===== config.mk =====
export PLATFORM = ihp-sg13g2
export DESIGN_NAME = jtpopeye_dwnld
export DESIGN_NICKNAME = d
export VERILOG_FILES = /design/src/rtl/jtpopeye_dwnld_pkg.sv /design/src/rtl/jtpopeye_dwnld_fifo.sv /design/src/rtl/jtpopeye_dwnld.sv
export SDC_FILE = /design/constraint.sdc
export NUM_CORES = 1
export LEC_CHECK = 0
export ABC_AREA = 1
export BUFFER_PORTS_ARGS = -buffer_cell sg13g2_buf_2
export CAP_MARGIN = 20
export CORE_MARGIN = 20
export CORE_UTILIZATION = 46
export CTS_CLUSTER_DIAMETER = 200
export DETAILED_ROUTE_END_ITERATION = 6
export PLACE_DENSITY_LB_ADDON = 0.12
export SYNTH_ARGS = -nofsm -noshare
export SYNTH_HDL_FRONTEND = slang
export SYNTH_SLANG_ARGS = --single-unit

===== constraint.sdc =====
create_clock -name clk -period 1.11 [get_ports clk]
set_input_delay 0.0555 -clock clk [delete_from_list [all_inputs] [get_ports clk]]
set_output_delay 0.0555 -clock clk [all_outputs]
set_load 0.02 [all_outputs]

===== src/rtl/jtpopeye_dwnld_pkg.sv =====
// Shared constants and types for the download router.
package jtpopeye_dwnld_pkg;

  // Default start of the PROM area; SDRAM occupies everything below it.
  localparam int DEF_PROM_START = 65536;

  // Encrypted-ROM signature, byte 0 in bits 7:0.
  localparam logic [31:0] DEF_SIG = 32'h46a564e4;

  // PROM region indices, consecutive from the PROM start address.
  localparam int PROM_TIMING    = 0;
  localparam int PROM_OBJ_PAL_B = 1;
  localparam int PROM_OBJ_PAL_A = 2;
  localparam int PROM_TXT_PAL   = 3;
  localparam int PROM_BACK_PAL  = 4;
  localparam int PROM_TXT       = 5;

  // SDRAM write sequencer states.
  typedef enum logic {
    ST_IDLE = 1'b0,
    ST_WR   = 1'b1
  } wr_state_t;

  // Select one byte of the signature word.
  function automatic logic [7:0] sig_byte(input logic [31:0] sig, input logic [1:0] sel);
    return sig[8*sel +: 8];
  endfunction

endpackage


===== src/rtl/jtpopeye_dwnld_fifo.sv =====
// Small synchronous FIFO with full/empty flags and simultaneous push/pop.
// The head is read combinationally so the consumer can capture it in the
// same cycle it pops; at this depth the storage maps to registers/LUT RAM.
module jtpopeye_dwnld_fifo #(
  parameter int WIDTH   = 8,
  parameter int FIFO_AW = 2
) (
  input  logic             clk,
  input  logic             rst,
  input  logic             push,
  input  logic             pop,
  input  logic [WIDTH-1:0] din,
  output logic [WIDTH-1:0] dout,
  output logic             full,
  output logic             empty
);

  localparam int DEPTH = 1 << FIFO_AW;

  logic [WIDTH-1:0]   mem [DEPTH];
  logic [FIFO_AW-1:0] wr_ptr_reg;
  logic [FIFO_AW-1:0] rd_ptr_reg;
  logic [FIFO_AW:0]   count_reg;
  logic               do_push;
  logic               do_pop;

  assign do_push = push & ~full;
  assign do_pop  = pop & ~empty;

  // Storage write; contents need no reset since the count guards reads.
  always_ff @(posedge clk) begin
    if (do_push) mem[wr_ptr_reg] <= din;
  end

  // Pointer and occupancy tracking; push and pop together leave the count unchanged.
  always_ff @(posedge clk) begin
    if (rst) begin
      wr_ptr_reg <= '0;
      rd_ptr_reg <= '0;
      count_reg  <= '0;
    end else begin
      if (do_push) wr_ptr_reg <= wr_ptr_reg + 1'b1;
      if (do_pop)  rd_ptr_reg <= rd_ptr_reg + 1'b1;
      case ({do_push, do_pop})
        2'b10:   count_reg <= count_reg + 1'b1;
        2'b01:   count_reg <= count_reg - 1'b1;
        default: count_reg <= count_reg;
      endcase
    end
  end

  assign dout  = mem[rd_ptr_reg];
  assign full  = (count_reg == (FIFO_AW+1)'(DEPTH));
  assign empty = (count_reg == '0);

endmodule


===== src/rtl/jtpopeye_dwnld.sv =====
// Download router: steers ioctl bytes to the SDRAM programming port (through a
// small FIFO) or to one-hot PROM write strobes, checks the encryption signature
// and reports when a finished download has fully drained.
module jtpopeye_dwnld
  import jtpopeye_dwnld_pkg::*;
#(
  parameter int          AW         = 22,
  parameter int          DW         = 16,
  parameter int          PROM_START = DEF_PROM_START,
  parameter int          PROM_CNT   = 6,
  parameter int          PROM_AW    = 8,
  parameter int          FIFO_AW    = 2,
  parameter logic [31:0] SIG        = DEF_SIG,
  localparam int         LW         = $clog2(DW/8)
) (
  input  logic                clk,
  input  logic                rst,
  input  logic                downloading,
  input  logic [AW-1:0]       ioctl_addr,
  input  logic [7:0]          ioctl_data,
  input  logic                ioctl_wr,
  output logic                ioctl_wait,
  output logic [AW-LW-1:0]    prog_addr,
  output logic [DW-1:0]       prog_data,
  output logic [DW/8-1:0]     prog_mask,
  output logic                prog_we,
  input  logic                prog_rdy,
  output logic [PROM_AW-1:0]  prom_addr,
  output logic [7:0]          prom_data,
  output logic [PROM_CNT-1:0] prom_we,
  output logic                encrypted,
  output logic                overflow,
  output logic                done
);

  localparam int LANES = DW / 8;
  // Lane field is kept one bit wide (always zero) when DW=8 so the FIFO entry stays well formed.
  localparam int LWX = (LW > 0) ? LW : 1;
  localparam int PAW = AW - LW;
  localparam int EW  = PAW + LWX + 8;
  localparam logic [AW-1:0] PROM_BASE = AW'(PROM_START);

  logic                dl_last_reg;
  logic                dl_rise;
  logic                dl_fall;
  logic                sdram_sel;
  logic                push;
  logic                pop;
  logic                fifo_full;
  logic                fifo_empty;
  logic [LWX-1:0]      push_lane;
  logic [EW-1:0]       fifo_din;
  logic [EW-1:0]       fifo_dout;
  logic [PAW-1:0]      head_addr;
  logic [LWX-1:0]      head_lane;
  logic [7:0]          head_data;
  logic [LANES-1:0]    mask_next;
  logic [AW-1:0]       prom_off;
  logic [AW-1:0]       prom_idx;
  logic [PROM_CNT-1:0] prom_hit;
  wr_state_t           state_reg;
  wr_state_t           state_next;
  logic [2:0]          sig_cnt_reg;
  logic                match_reg;
  logic                sig_hit;
  logic                sig_ok;
  logic                pending_reg;

  assign dl_rise   = downloading & ~dl_last_reg;
  assign dl_fall   = ~downloading & dl_last_reg;
  assign sdram_sel = (ioctl_addr < PROM_BASE);
  assign push      = ioctl_wr & sdram_sel & ~fifo_full;

  generate
    if (LW > 0) begin : g_lane
      assign push_lane = ioctl_addr[LW-1:0];
    end else begin : g_nolane
      assign push_lane = '0;
    end
  endgenerate

  assign fifo_din = {ioctl_addr[AW-1:LW], push_lane, ioctl_data};
  assign {head_addr, head_lane, head_data} = fifo_dout;

  jtpopeye_dwnld_fifo #(
    .WIDTH   (EW),
    .FIFO_AW (FIFO_AW)
  ) u_fifo (
    .clk   (clk),
    .rst   (rst),
    .push  (push),
    .pop   (pop),
    .din   (fifo_din),
    .dout  (fifo_dout),
    .full  (fifo_full),
    .empty (fifo_empty)
  );

  assign ioctl_wait = fifo_full;

  // Active-low byte-lane mask: only the addressed lane is enabled.
  genvar gi;
  generate
    for (gi = 0; gi < LANES; gi++) begin : g_mask
      assign mask_next[gi] = (head_lane != LWX'(gi));
    end
  endgenerate

  // PROM region decode; offsets past the last region match nothing and are dropped.
  assign prom_off = ioctl_addr - PROM_BASE;
  assign prom_idx = prom_off >> PROM_AW;
  generate
    for (gi = 0; gi < PROM_CNT; gi++) begin : g_prom
      assign prom_hit[gi] = ioctl_wr & ~sdram_sel & (prom_idx == AW'(gi));
    end
  endgenerate

  // Sequencer next state: load from the FIFO when idle or when the current write is accepted.
  always_comb begin
    state_next = state_reg;
    pop        = 1'b0;
    case (state_reg)
      ST_IDLE: begin
        if (!fifo_empty) begin
          pop        = 1'b1;
          state_next = ST_WR;
        end
      end
      ST_WR: begin
        if (prog_rdy) begin
          if (!fifo_empty) pop = 1'b1;
          else             state_next = ST_IDLE;
        end
      end
      default: state_next = ST_IDLE;
    endcase
  end

  assign prog_we = (state_reg == ST_WR);

  // Sequencer state and SDRAM request registers.
  always_ff @(posedge clk) begin
    if (rst) begin
      state_reg <= ST_IDLE;
      prog_addr <= '0;
      prog_data <= '0;
      prog_mask <= '0;
    end else begin
      state_reg <= state_next;
      if (pop) begin
        prog_addr <= head_addr;
        prog_data <= {LANES{head_data}};
        prog_mask <= mask_next;
      end
    end
  end

  // PROM strobe: one cycle, registered straight from the loader.
  always_ff @(posedge clk) begin
    if (rst) begin
      prom_addr <= '0;
      prom_data <= '0;
      prom_we   <= '0;
    end else begin
      prom_we <= prom_hit;
      if (|prom_hit) begin
        prom_addr <= prom_off[PROM_AW-1:0];
        prom_data <= ioctl_data;
      end
    end
  end

  // Sticky overflow for SDRAM bytes arriving while the FIFO is full.
  always_ff @(posedge clk) begin
    if (rst)                                   overflow <= 1'b0;
    else if (ioctl_wr && sdram_sel && fifo_full) overflow <= 1'b1;
  end

  assign sig_hit = ioctl_wr && (ioctl_addr[AW-1:2] == '0) && (sig_cnt_reg < 3'd4);
  assign sig_ok  = (ioctl_data == sig_byte(SIG, ioctl_addr[1:0]));

  // Signature check over the first four bytes of each download.
  always_ff @(posedge clk) begin
    if (rst) begin
      sig_cnt_reg <= '0;
      match_reg   <= 1'b0;
      encrypted   <= 1'b0;
    end else if (dl_rise) begin
      sig_cnt_reg <= '0;
      match_reg   <= 1'b1;
      encrypted   <= 1'b0;
    end else if (sig_hit) begin
      sig_cnt_reg <= sig_cnt_reg + 3'd1;
      match_reg   <= match_reg & sig_ok;
      if (sig_cnt_reg == 3'd3) encrypted <= match_reg & sig_ok;
    end
  end

  // Download-end tracking: done fires once the FIFO and sequencer have drained.
  always_ff @(posedge clk) begin
    if (rst) begin
      dl_last_reg <= 1'b0;
      pending_reg <= 1'b0;
      done        <= 1'b0;
    end else begin
      dl_last_reg <= downloading;
      done        <= 1'b0;
      if (pending_reg && fifo_empty && (state_reg == ST_IDLE)) begin
        done        <= 1'b1;
        pending_reg <= 1'b0;
      end
      if (dl_fall) pending_reg <= 1'b1;
    end
  end

endmodule


===== ihp-sg13g2_excerpts/config.mk =====
# From ihp-sg13g2/config.mk (excerpt)
# The design's config.mk overrides what is set with ?=.
export DONT_USE_CELLS += \
sg13g2_lgcp_1 \
sg13g2_sighold \
sg13g2_slgcp_1 \
sg13g2_dfrbp_2
export IO_PLACER_V ?= Metal2
export IO_PLACER_H ?= Metal3
export MIN_ROUTING_LAYER    ?= Metal2
export MAX_ROUTING_LAYER    ?= Metal5

===== ihp-sg13g2_excerpts/tech.lef =====
# From ihp-sg13g2/lef/sg13g2_tech.lef (excerpt)
LAYER Metal1
  TYPE ROUTING ;
  DIRECTION HORIZONTAL ;
  PITCH 0.42 ;
  WIDTH 0.16 ;
END Metal1
LAYER Metal2
  TYPE ROUTING ;
  DIRECTION VERTICAL ;
  PITCH 0.48 ;
  WIDTH 0.20 ;
END Metal2
LAYER Metal3
  TYPE ROUTING ;
  DIRECTION HORIZONTAL ;
  PITCH 0.42 ;
  WIDTH 0.20 ;
END Metal3
LAYER Metal4
  TYPE ROUTING ;
  DIRECTION VERTICAL ;
  PITCH 0.48 ;
  WIDTH 0.20 ;
END Metal4
LAYER Metal5
  TYPE ROUTING ;
  DIRECTION HORIZONTAL ;
  PITCH 0.42 ;
  WIDTH 0.20 ;
END Metal5
# From ihp-sg13g2/lef/sg13g2_stdcell.lef (excerpt)
SITE CoreSite
  CLASS CORE ;
  SIZE 0.48 BY 3.78 ;
END CoreSite

===== ihp-sg13g2_excerpts/setRC.tcl =====
# From ihp-sg13g2/setRC.tcl (excerpt)
# kohm/um and pF/um, for estimates until the routed wires are extracted.
set_layer_rc -layer Metal2 -resistance 2.53519E-03 -capacitance 1.69121E-04
set_layer_rc -layer Metal3 -resistance 1.54329E-03 -capacitance 1.82832E-04
set_layer_rc -layer Metal4 -resistance 6.31424E-04 -capacitance 1.66454E-04
set_layer_rc -layer Metal5 -resistance 6.84051E-04 -capacitance 8.57431E-05
set_wire_rc -signal -resistance 2.07259E-03 -capacitance 1.73072E-04
set_wire_rc -clock -resistance 2.48603E-03 -capacitance 1.44812E-04

===== ihp-sg13g2_excerpts/cells.lib =====
/* Excerpt of the cell library that the flow read, with its values unchanged. Cells: for some kinds
   of gate, the type with the most total area after synthesis (run 1). It also covers part of the
   worst setup path after synthesis (run 1). Some of that path's arcs have their delay table, with
   only the index points near the path's slews and loads. Everything else is left out. */
/* ihp-sg13g2/lib/sg13g2_stdcell_typ_1p20V_25C.lib */
library (sg13g2_stdcell_typ_1p20V_25C) {
  delay_model : table_lookup;
  capacitive_load_unit (1,pf);
  leakage_power_unit : "1pW";
  time_unit : "1ns";
  voltage_unit : "1V";
  input_threshold_pct_fall : 50;
  input_threshold_pct_rise : 50;
  nom_temperature : 25;
  nom_voltage : 1.2;
  output_threshold_pct_fall : 50;
  output_threshold_pct_rise : 50;
  slew_lower_threshold_pct_fall : 20;
  slew_lower_threshold_pct_rise : 20;
  slew_upper_threshold_pct_fall : 80;
  slew_upper_threshold_pct_rise : 80;
  operating_conditions (sg13g2_stdcell_typ_1p20V_25C) {
    process : 1;
    temperature : 25;
    voltage : 1.2;
  }
  lu_table_template (TIMING_DELAY_7x7ds1) {
    variable_1 : input_net_transition;
    variable_2 : total_output_net_capacitance;
  }
  cell (sg13g2_a21oi_1) {
    area : 9.072;
    cell_leakage_power : 114.477;
    pin (Y) {
      direction : "output";
      function : "!((A1*A2)+B1)";
    }
    pin (A1) {
      direction : "input";
      capacitance : 0.00301392;
      rise_capacitance : 0.00298592;
      fall_capacitance : 0.00304192;
    }
    pin (A2) {
      direction : "input";
      capacitance : 0.00304949;
      rise_capacitance : 0.00309582;
      fall_capacitance : 0.00300316;
    }
    pin (B1) {
      direction : "input";
      capacitance : 0.00287829;
      rise_capacitance : 0.0029488;
      fall_capacitance : 0.00280779;
    }
  }
  cell (sg13g2_buf_4) {
    area : 14.5152;
    pin (X) {
      direction : "output";
      function : "A";
      timing () {
        related_pin : "A";
        timing_sense : positive_unate;
        timing_type : combinational;
        cell_fall (TIMING_DELAY_7x7ds1) {
          index_1 ("0.0186, 0.0966, 0.174");
          index_2 ("0.001, 0.0936, 0.156");
          values ( \
            "0.0624446, 0.126646, 0.162059", \
            "0.0998451, 0.165055, 0.200625", \
            "0.124525, 0.191821, 0.227359" \
          );
        }
      }
    }
    pin (A) {
      direction : "input";
      capacitance : 0.00370215;
      rise_capacitance : 0.0038592;
      fall_capacitance : 0.00354511;
    }
  }
  cell (sg13g2_dfrbpq_1) {
    area : 48.9888;
    cell_leakage_power : 510.516;
    pin (Q) {
      direction : "output";
      function : "IQ";
    }
    pin (CLK) {
      direction : "input";
      capacitance : 0.00276968;
      rise_capacitance : 0.00296935;
      fall_capacitance : 0.00253673;
    }
    pin (D) {
      direction : "input";
      capacitance : 0.00141962;
      rise_capacitance : 0.00140953;
      fall_capacitance : 0.00142972;
    }
    pin (RESET_B) {
      direction : "input";
      capacitance : 0.00508666;
      rise_capacitance : 0.00509659;
      fall_capacitance : 0.00507838;
    }
    ff (IQ,IQN) {
      clear : "RESET_B'";
      clocked_on : "CLK";
      next_state : "D";
    }
  }
  cell (sg13g2_inv_1) {
    area : 5.4432;
    cell_leakage_power : 63.0032;
    pin (Y) {
      direction : "output";
      function : "!(A)";
    }
    pin (A) {
      direction : "input";
      capacitance : 0.00286745;
      rise_capacitance : 0.0029192;
      fall_capacitance : 0.00281571;
    }
  }
  cell (sg13g2_nand2_1) {
    area : 7.2576;
    cell_leakage_power : 81.2456;
    pin (Y) {
      direction : "output";
      function : "!(A*B)";
    }
    pin (A) {
      direction : "input";
      capacitance : 0.00288593;
      rise_capacitance : 0.00292764;
      fall_capacitance : 0.00284422;
    }
    pin (B) {
      direction : "input";
      capacitance : 0.00297812;
      rise_capacitance : 0.00309603;
      fall_capacitance : 0.0028602;
    }
  }
  cell (sg13g2_nand3_1) {
    area : 9.072;
    pin (Y) {
      direction : "output";
      function : "!(A*B*C)";
      timing () {
        related_pin : "A";
        timing_sense : negative_unate;
        timing_type : combinational;
        cell_fall (TIMING_DELAY_7x7ds1) {
          index_1 ("0.0966, 0.174, 0.3294");
          index_2 ("0.001, 0.0234");
          values ( \
            "0.0694206, 0.217081", \
            "0.0856332, 0.252329", \
            "0.108146, 0.311207" \
          );
        }
      }
    }
    pin (A) {
      direction : "input";
      capacitance : 0.00287977;
      rise_capacitance : 0.00291574;
      fall_capacitance : 0.0028438;
    }
    pin (B) {
      direction : "input";
      capacitance : 0.00300949;
      rise_capacitance : 0.00311491;
      fall_capacitance : 0.00290407;
    }
    pin (C) {
      direction : "input";
      capacitance : 0.00297917;
      rise_capacitance : 0.00310025;
      fall_capacitance : 0.00285809;
    }
  }
  cell (sg13g2_nor2_2) {
    area : 10.8864;
    pin (Y) {
      direction : "output";
      function : "!(A+B)";
      timing () {
        related_pin : "A";
        timing_sense : negative_unate;
        timing_type : combinational;
        cell_fall (TIMING_DELAY_7x7ds1) {
          index_1 ("0.0186, 0.0966, 0.174");
          index_2 ("0.001, 0.0234, 0.039");
          values ( \
            "0.0236448, 0.0508169, 0.0683908", \
            "0.0488899, 0.091966, 0.11369", \
            "0.0630889, 0.119788, 0.147083" \
          );
        }
      }
    }
    pin (A) {
      direction : "input";
      capacitance : 0.00580332;
      rise_capacitance : 0.0057576;
      fall_capacitance : 0.00584904;
    }
    pin (B) {
      direction : "input";
      capacitance : 0.00560432;
      rise_capacitance : 0.00575112;
      fall_capacitance : 0.00545751;
    }
  }
  cell (sg13g2_o21ai_1) {
    area : 9.072;
    cell_leakage_power : 126.64;
    pin (Y) {
      direction : "output";
      function : "!((A1+A2)*B1)";
      timing () {
        related_pin : "A2";
        timing_sense : negative_unate;
        timing_type : combinational;
        cell_rise (TIMING_DELAY_7x7ds1) {
          index_1 ("0.0186, 0.0966");
          index_2 ("0.001, 0.0234");
          values ( \
            "0.0584838, 0.216364", \
            "0.0878974, 0.251992" \
          );
        }
      }
    }
    pin (A1) {
      direction : "input";
      capacitance : 0.00337155;
      rise_capacitance : 0.00346418;
      fall_capacitance : 0.00327892;
    }
    pin (A2) {
      direction : "input";
      capacitance : 0.0033406;
      rise_capacitance : 0.00352754;
      fall_capacitance : 0.00315366;
    }
    pin (B1) {
      direction : "input";
      capacitance : 0.00320963;
      rise_capacitance : 0.00329962;
      fall_capacitance : 0.00311964;
    }
  }
}

The excerpt's cells in the synthesized netlist (run 1)
Instances and area: dfrbpq_1 (count 192, area of all instances 9405.8 um2); o21ai_1 (count 138, area of all instances 1251.9 um2); nand2_1 (count 147, area of all instances 1066.9 um2); a21oi_1 (count 89, area of all instances 807.4 um2); inv_1 (count 82, area of all instances 446.3 um2); nand3_1 (count 28, area of all instances 254.0 um2); buf_4 (count 7, area of all instances 101.6 um2); nor2_2 (count 3, area of all instances 32.7 um2); types not in the excerpt (19) (count 230, area of all instances 2219.7 um2); total (count 916, area of all instances 15586.4 um2).

Cell delays on the worst setup path before layout (run 1)
Ideal clock, no wire load.

Path type: flip-flop to flip-flop. Clock arrival at the launching flip-flop: 0.0000 ns.

Arc by arc: dfrbpq_1 (pins CLK to Q, transitions rise to rise, slew at the input 0.0000 ns, fanout 3, load 0.0143 pF, cell delay 0.1861 ns); nor2_2 (pins A to Y, transitions rise to fall, slew at the input 0.0684 ns, fanout 4, load 0.0110 pF, cell delay 0.0564 ns); nand2_1 (pins A to Y, transitions fall to rise, slew at the input 0.0376 ns, fanout 3, load 0.0120 pF, cell delay 0.0619 ns); inv_1 (pins A to Y, transitions rise to fall, slew at the input 0.0642 ns, fanout 3, load 0.0284 pF, cell delay 0.1105 ns); nor3_2 (pins C to Y, transitions fall to rise, slew at the input 0.0972 ns, fanout 4, load 0.0117 pF, cell delay 0.1197 ns); nand3_1 (pins A to Y, transitions rise to fall, slew at the input 0.1189 ns, fanout 1, load 0.0022 pF, cell delay 0.0825 ns); buf_1 (pins A to X, transitions fall to fall, slew at the input 0.0612 ns, fanout 4, load 0.0102 pF, cell delay 0.0937 ns); buf_4 (pins A to X, transitions fall to fall, slew at the input 0.0424 ns, fanout 10, load 0.0281 pF, cell delay 0.0927 ns); buf_2 (pins A to X, transitions fall to fall, slew at the input 0.0368 ns, fanout 10, load 0.0315 pF, cell delay 0.1107 ns); o21ai_1 (pins A2 to Y, transitions fall to rise, slew at the input 0.0602 ns, fanout 1, load 0.0014 pF, cell delay 0.0771 ns).

Data arrival time: 0.9916 ns. Required time: 0.9821 ns. Slack: -0.0094 ns.

==> impl_summary.md, run 1 <==
Placed design
The half-perimeter wire length after placement is 23400 um. The cell total after placement is 1269. The quantity of I/O buffers inserted on ports is 100.

The last weighted congestion value of the routability-driven placer is 0.5697.

Synthesis
By area, the combinational part of the netlist is dominated by compound AO/OA/AOI/OAI gates. The share of synthesized area occupied by flip-flops and latches is 0.6035. The simple logic cell fraction of the synthesized area is 0.1476. In this run, distinct cell masters in the synthesized netlist total 27. In the post-synthesis netlist, the biggest area contributors are dfrbpq_1 (60%), o21ai_1 (8.0%), nand2_1 (6.8%).

The complex-gate fraction of the synthesized area is 0.1538. The XOR/XNOR share of the synthesized area is 0.002794. Synthesis produced a netlist whose cell count is 916.

The commonest register cell after synthesis is dfrbpq_1. For this run, the number of Yosys warnings is 1. The cell type with the highest aggregate area in the netlist is dfrbpq_1. Averaged over all synthesized cells, the footprint is 17.02 um2. Yosys instantiated no cell more often than dfrbpq_1. The share of synthesized area in the top cell type comes to 0.6035.

Synthesis inferred 192 register bits. Of the post-synthesis cell area, the part taken by muxes is 0.02677. Ranked by instance count, the synthesized netlist is headed by dfrbpq_1 (192), nand2_1 (147), o21ai_1 (138). The cell area after synthesis is 15590 um2.

Cells and area
The synthesis-to-finish area growth is 35.30%. The largest register by flop count is u_fifo.mem. The number of flip-flops in the largest register is 120.

The final instance count without filler cells is 1353. For this run, the post-layout net count is 1390. In the final layout, the registers with the most flip-flops are u_fifo.mem (120), prog_addr (21).

The final antenna diode count is 0. After filler insertion, the fill cell instance count of the layout stands at 1650. The share of cells above drive strength 1 is 0.1737.

Run
The reported max-cap violation count is 0.

Floorplanning
Row generation in the floorplan step produced 47 rows. The count of boundary I/O pins is 101. The number of tapcells is 0.

In this run the horizontal extent of the chip is 224.1 um. The initial utilization of the core area, before any placement, comes to 0.4773. The total area inside the core boundary comes to 32660 um2.

The die is 224.1 um tall. The die covers 50210 um2.

Power
The share of total power in the clock network is 0.304. The internal power is 16.35 mW. For this design the total switching power over the nets is 4.587 mW.

The static leakage is 857.6 nW. The part of the total power dissipated in sequential elements is 0.511. In this run the power density over the cells is 992.9 nW/um2.

IR analysis of the VDD net gives a maximum drop of 0.01267 V. Of the total power, the share spent switching nets is 0.2190. The completed layout was analyzed and its total power is 20.94 mW.

The combinational power share is 0.185.

Outcome
The flow ran to the end, but the final reports show violations. The final reports fail on max-fanout violations.

Detailed routing
Detailed routing placed a total of 552 um of wire on Metal4. The wire length on Metal3 is 14610 um. The routed layout has 7041 vias.

After the first detailed-routing iteration, the DRC count stood at 248. The count of nets left with antenna violations once routing finished came out at 0. After detailed routing, the number of vias per cell comes to 5.204. For this block, wires on Metal2 add up to 15580 um. For this block, the routed nets add up to 30740 um of wire.

After detailed routing, the number of remaining DRC violations is 0. The average wire per standard cell is 22.72 um. The length of the first detailed-routing pass in iterations is 4.

Critical path
Walking the worst path, the cells encountered are nor2_2, nand2_2, inv_2, nor3_2, nand3_1, buf_4, buf_8, buf_2, o21ai_1. The buffering stage count on the worst path with inverters included is 4. STA puts the critical path data arrival time at 1330 ps. For the worst setup path, the data required time is 1340 ps. The worst-path cell with the longest stage delay is dfrbpq_1. In this run the worst path has a maximum fanout of 8. STA classifies the critical path startpoint as a flop. The type of the worst setup path is flop to flop.

The internal reg-to-reg setup slack is 10 ps. Broken down by cell family, the worst path's largest delay share belongs to simple AND/OR/NAND/NOR gates. The critical path's largest stage delay is 180 ps. STA classifies the critical path endpoint as a flop.

GRT
The number of global-route vias before repair is 7366. Across every metal layer, demand over resource in global routing totals 0.07946. The initial antenna violation count came to 0.

After global routing the overflow that remains totals 0. The first global-routing pass estimated 46990 um of wire. Entering global routing, the biggest net connects 17 pins.

Clock network
The H-tree was split into 5 levels. In this run, CTS created clock tree buffers numbering 49. CTS saw 192 sinks.

The CTS tree is built. The clock insertion delay at the later pin of the skew report is 370 ps. The CTS root buffer is buf_8. The clock transition at the register clock pins on the worst setup and hold paths after CTS is 30 ps. Counting along the longest clock path gives a buffer depth of 3.

Timing
The total negative setup slack is 0 ps. The count of endpoints failing hold in the final timing report is 0. The number of max-fanout violations in the final report was 1.

The setup-violating endpoint count in the final report is 0. Measured against its own limit, the worst slew margin works out to 0.8835. The highest clock rate is 913.1 MHz.

Clock skew on the completed layout was measured at 6.481 ps. At the pin with the least slew margin, the transition time is 292.2 ps. Setup repair after global routing could not meet its margin everywhere. The tightest hold path in the finished design has a slack of 31.03 ps. The part of the cycle the worst path needs is 0.9867.

The count of pins over their slew limit is 0. The time the final worst path needs with I/O delays and setup is 1095 ps.

Worst hold path
In this run the worst hold path is classified as input pin to flop.
[cells by family (layout without fill, tap and decap cells)]
logic type,count (synthesis),count (layout)
simple gates,288,288
compound gates,258,258
flops,192,192
buf+inv,151,397
mux,23,23
xor+xnor,3,3
other cells,1,192
[power by group through the flow]
stage	logic [mW]	registers, mW	clock network, mW
6_report	3.88	10.7	6.36
5_1_grt	4.25	10.8	6.75
4_1_cts	3.85	10.7	6.46
3_5_place_dp	3.78	10.8	0
3_3_place_gp	3.75	10.8	0
2_1_floorplan	1.85	11.0	0
[per-layer routing]
metal | GRT usage | part of all wire | up-vias
Metal5 | 0 | 0 | -
Metal4 | 0.0005211 | 0.018 | 0
Metal3 | 0.1414 | 0.48 | 71
Metal2 | 0.1793 | 0.51 | 3101
Metal1 | - | - | 3869
[placed cells by master (no fill, tap or decap), types with 46 or more instances in the layout]
cell type / n
nor2_1: 46
tiehi: 192
a21oi_1: 89
dfrbpq_1: 192
buf_1: 71
nand2_1: 144
buf_2: 116
inv_1: 79
buf_8: 61
o21ai_1: 138
[worst min-delay path, delay by kind of cell]
family	cells	cell delay, ps
buffers and inverters	2	130
and+or+nand+nor	4	180
[stage by stage]
step,setup slack (ps),utilization,instance area [um2]
global route,-71.95,0.6457,21090
detailed placement,-23.39,0.5742,18760
global placement,-24.51,0.5742,18760
floorplan,30.46,-,16980
finish,14.79,0.6457,21090
CTS,-2.054,0.6344,20720
[repair_timing]
| action | in CTS | in global routing |
|---|---|---|
| endpoints found under the setup margin | 12 | 111 |
| resized for setup | 7 | 43 |
| hold endpoints to repair | 77 | 0 |
| pin swaps | 1 | 10 |
| hold buffers | 27 | 0 |
| setup buffers | 0 | 9 |
[worst paths after layout]
path	cells past startpoint	startpoint	end
setup / recovery	9	u_fifo.count_reg[1]	u_fifo.mem[2][4]
hold / removal	6	ioctl_wr	prom_we[5]
setup reg to reg	9	u_fifo.count_reg[1]	u_fifo.mem[2][4]
hold reg to reg	2	u_fifo.mem[0][28]	u_fifo.mem[0][28]
[cell type report]
class,count,area [um2],area share
tie,192,1393,0.06607
multi-input combinational,572,5189,0.2460
clock buffer,49,1504,0.07132
inverter,86,484.4,0.02297
timing repair buffer,262,3114,0.1476
sequential,192,9406,0.4460
Note: power is estimated with default switching activity, not from simulation.
==> inputs of run 2 (changes only) <==
--- a/config.mk
+++ b/config.mk
@@ -12,7 +12,7 @@
 export CORE_UTILIZATION = 46
 export CTS_CLUSTER_DIAMETER = 200
 export DETAILED_ROUTE_END_ITERATION = 6
-export PLACE_DENSITY_LB_ADDON = 0.12
+export PLACE_DENSITY = 0.75
 export SYNTH_ARGS = -nofsm -noshare
 export SYNTH_HDL_FRONTEND = slang
 export SYNTH_SLANG_ARGS = --single-unit
==> run 2 against run 1 <==
  * Sequential share of layout area about the same
  * Non-clock buffer count up 7
  * Highest routed layer unchanged
  * Routed wire length up 1.5%
  * Global-route usage up 0.11 points
  * The run ends with max-fanout violations, negative setup slack unresolved
  * Critical path type unchanged
  * Clock power about the same
==> impl_summary.md, run 2 (synthesis results as in run 1) <==
Outcome
The flow ran to the end, but the final reports show violations. The checks that failed: max-fanout violations, negative setup slack.

Detailed routing
The post-detailed-route DRC marker count is 0. After detailed routing, the Metal4 layer carries 721 um of wire. The first detailed-routing pass ran for 4 iterations. The overall via count from detail_route is 7266. The wire length on Metal3 is 13540 um. Dividing the detail-routed via count by the number of cells gives 5.343. The length of routed wiring on Metal2 is 16930 um. After detailed routing, the total wire length is 31190 um. After detailed routing, the average wire length per cell comes to 22.93 um. The number of nets still failing antenna checks after routing is 0. The detailed router finished its first iteration with 289 violations.

Timing
The minimum hold slack is 4.882 ps. Setup violations remaining at the end of the flow were counted as 9. In the final timing run, aggregate negative setup slack is -59.57 ps. After layout, the worst setup slack is -13.98 ps. The number of max-fanout violations in the final report is 1. The count of endpoints failing hold in the final timing report was 0. Setup repair after global routing could not meet its margin everywhere.

Dividing the final minimum period by the clock period gives 1.013. On the final layout, the worst clock skew is 5.383 ps. The count of pins over their slew limit came to 0. Timing would allow up to 889.7 MHz. The time the final worst path needs with I/O delays and setup is 1124 ps.

The tightest slew margin relative to the limit is 0.9206. The transition time of the tightest slew-check pin is 199.1 ps.

Cells and area
In the layout the commonest cells are tiehi (192), dfrbpq_1 (191), nand2_1 (142), o21ai_1 (138), buf_2 (110). In the final design database the tool counted 1397 nets. The sequential cells in the finished layout cover a total of 9408 um2. The share of cells above drive strength 1 is 0.1691. The number of flip-flops in the largest register is 120. The multi-input combinational cells in the finished layout cover a total of 5189 um2.

Relative to the synthesized area, the layout overhead comes to 35.27%. The final instance count without filler cells is 1360. The layout filler cell count is 1550. The number of antenna diodes in the final layout is 0. The most common cell after layout, fill and taps aside is tiehi.

Ranked by flip-flop count, first place goes to u_fifo.mem. The largest registers in the layout are u_fifo.mem (120), prog_addr (21).

Critical path
Along the worst path, the maximum fanout reaches 8. The internal reg-to-reg setup slack is -10 ps. The worst register-to-register path has a depth of 9.

The startpoint kind of the worst setup timing path is a flop. On the worst path, the slowest cell contributes a delay of 190 ps. The launching instance or port of the critical path is u_fifo.count_reg[1]. Grouping stages by cell kind, the critical path spends the most delay in simple AND/OR/NAND/NOR gates. Traced cell by cell, the critical path runs through nor2_2, nand2_2, inv_2, nor3_2, nand3_1, buf_4, buf_8, buf_8, o21ai_1. STA puts the critical path data required time at 1350 ps. Following the worst setup path forward leads to its endpoint at u_fifo.mem[0][21].

The type of the worst setup path is flop to flop. In this design, the critical path's most frequently occurring cell is buf_8. The worst register-to-register path begins at u_fifo.count_reg[1]. The critical path runs through a total of 9 cells. The worst-path cell with the longest stage delay is dfrbpq_2. The end of the worst register-to-register path is u_fifo.mem[0][21].

STA classifies the critical path endpoint as a flop. The number of buffers and inverters on the critical path is 4. At the worst endpoint, the arrival time is 1360 ps.

Power
The part of the total power dissipated in sequential elements is 0.513. The combinational power share is 0.181. The internal power is 16.28 mW. The maximum vdd drop is 0.02735 V. The switching power total is 4.601 mW.

The share of total power in the clock network is 0.306. The switching fraction of total power is 0.2204. For this design the static power due to leakage is 876.0 nW.

In this run the power density over the cells is 990.2 nW/um2.

Clock network
The H-tree depth is 5. The maximum buffer depth of the clock tree is 3. Clock-pin slew was measured on the worst setup and hold paths at 30 ps.

For the worst-skew pair, the clock arrives at the later sink with an insertion delay of 370 ps. In this run, CTS created clock tree buffers numbering 49. For this design, the sink count on the clock tree is 192.

The tree is rooted in a buf_8. TritonCTS built the clock tree.

Worst hold path
The tightest min-delay check is of the input pin to flop type.

Floorplanning
The floorplan step set the die height to 224.1 um. The initial cell density of the core is 0.4773. The area enclosed by the die boundary is 50210 um2. The core region is 32660 um2. The count of boundary I/O pins is 101. The horizontal die dimension is 224.1 um. The number of standard-cell rows in the floorplan is 47. The number of tapcells is 0.

Placed design
In this run, placement finished with an instance count of 1264. The last weighted congestion value of the routability-driven placer is 0.5433. The half-perimeter wire length after placement is 22770 um. The quantity of I/O buffers inserted on ports is 100.

GRT
The initial antenna violation count is 0. The number of global-route vias before repair is 7375. The total routing usage reported by global routing is 0.08055. The first global-routing pass estimated 47730 um of wire.

Entering global routing, the biggest net connects 17 pins. The overall overflow remaining after global route is 0.

Run
The reported max-cap violation count is 0.
[run 2: cell types whose count changed in the layout (fill, tap and decap cells not counted), sizes merged]
cell,previous run,this run
dlygate4sd3,27,26
buf,284,292
[run 2: per-stage QoR]
step	util	setup WS, ps	total power [mW]	cell area [um2]
after detailed placement	0.5686	-36.66	14.36	18570
final	0.6456	-13.98	20.88	21090
after floorplan	-	30.46	12.88	16980
after global routing	0.6456	-92.18	21.67	21090
after CTS	0.6291	-7.590	20.81	20550
after global placement	0.5686	-24.38	14.29	18570
[run 2: cell type report]
| class | instances | area share |
|---|---|---|
| clock buffers | 49 | 0.07134 |
| inverters | 86 | 0.02306 |
| multi-input cells | 572 | 0.2461 |
| flip-flops and latches | 192 | 0.4462 |
| tie cells | 192 | 0.06609 |
| repair buffers | 269 | 0.1472 |
[run 2: power by group through the flow]
stage	sequential, mW	clock [mW]	combinational (mW)
6_report	10.7	6.39	3.79
5_1_grt	10.8	6.73	4.17
4_1_cts	10.7	6.44	3.66
3_5_place_dp	10.8	0	3.57
3_3_place_gp	10.8	0	3.52
2_1_floorplan	11.0	0	1.85
[run 2: metal layers]
layer,global-route usage,vias to the layer above,share of wire
Metal5,0,-,0
Metal4,0.001563,0,0.023
Metal3,0.1280,123,0.43
Metal2,0.2005,3254,0.54
Metal1,-,3889,-
[run 2: timing repair]
action	in CTS	in global routing
pin swaps	4	20
hold buffers	25	1
setup buffers	2	19
hold endpoints to repair	83	4
endpoints found under the setup margin	27	107
resized for setup	11	45
cloned	0	0
[run 2: worst register-to-register path, delay by kind of cell (launching register included)]
family,cells,stage delay [ps]
flops,1,190
simple gates,4,360
buf+inv,4,330
compound gates,1,90
[run 2: how the worst min path moves through the flow]
stage	startpoint	to	slack (ps)	depth (start not counted)
6_report	ioctl_addr[7]	prom_addr[7]	5	4
3_3_place_gp	rst	pending_reg	230	2
4_1_cts	ioctl_addr[2]	prom_addr[2]	-120	3
3_5_place_dp	ioctl_addr[8]	prom_we[4]	230	2
2_1_floorplan	ioctl_addr[8]	prom_we[0]	110	1
5_1_grt	ioctl_wr	prom_we[5]	6	6
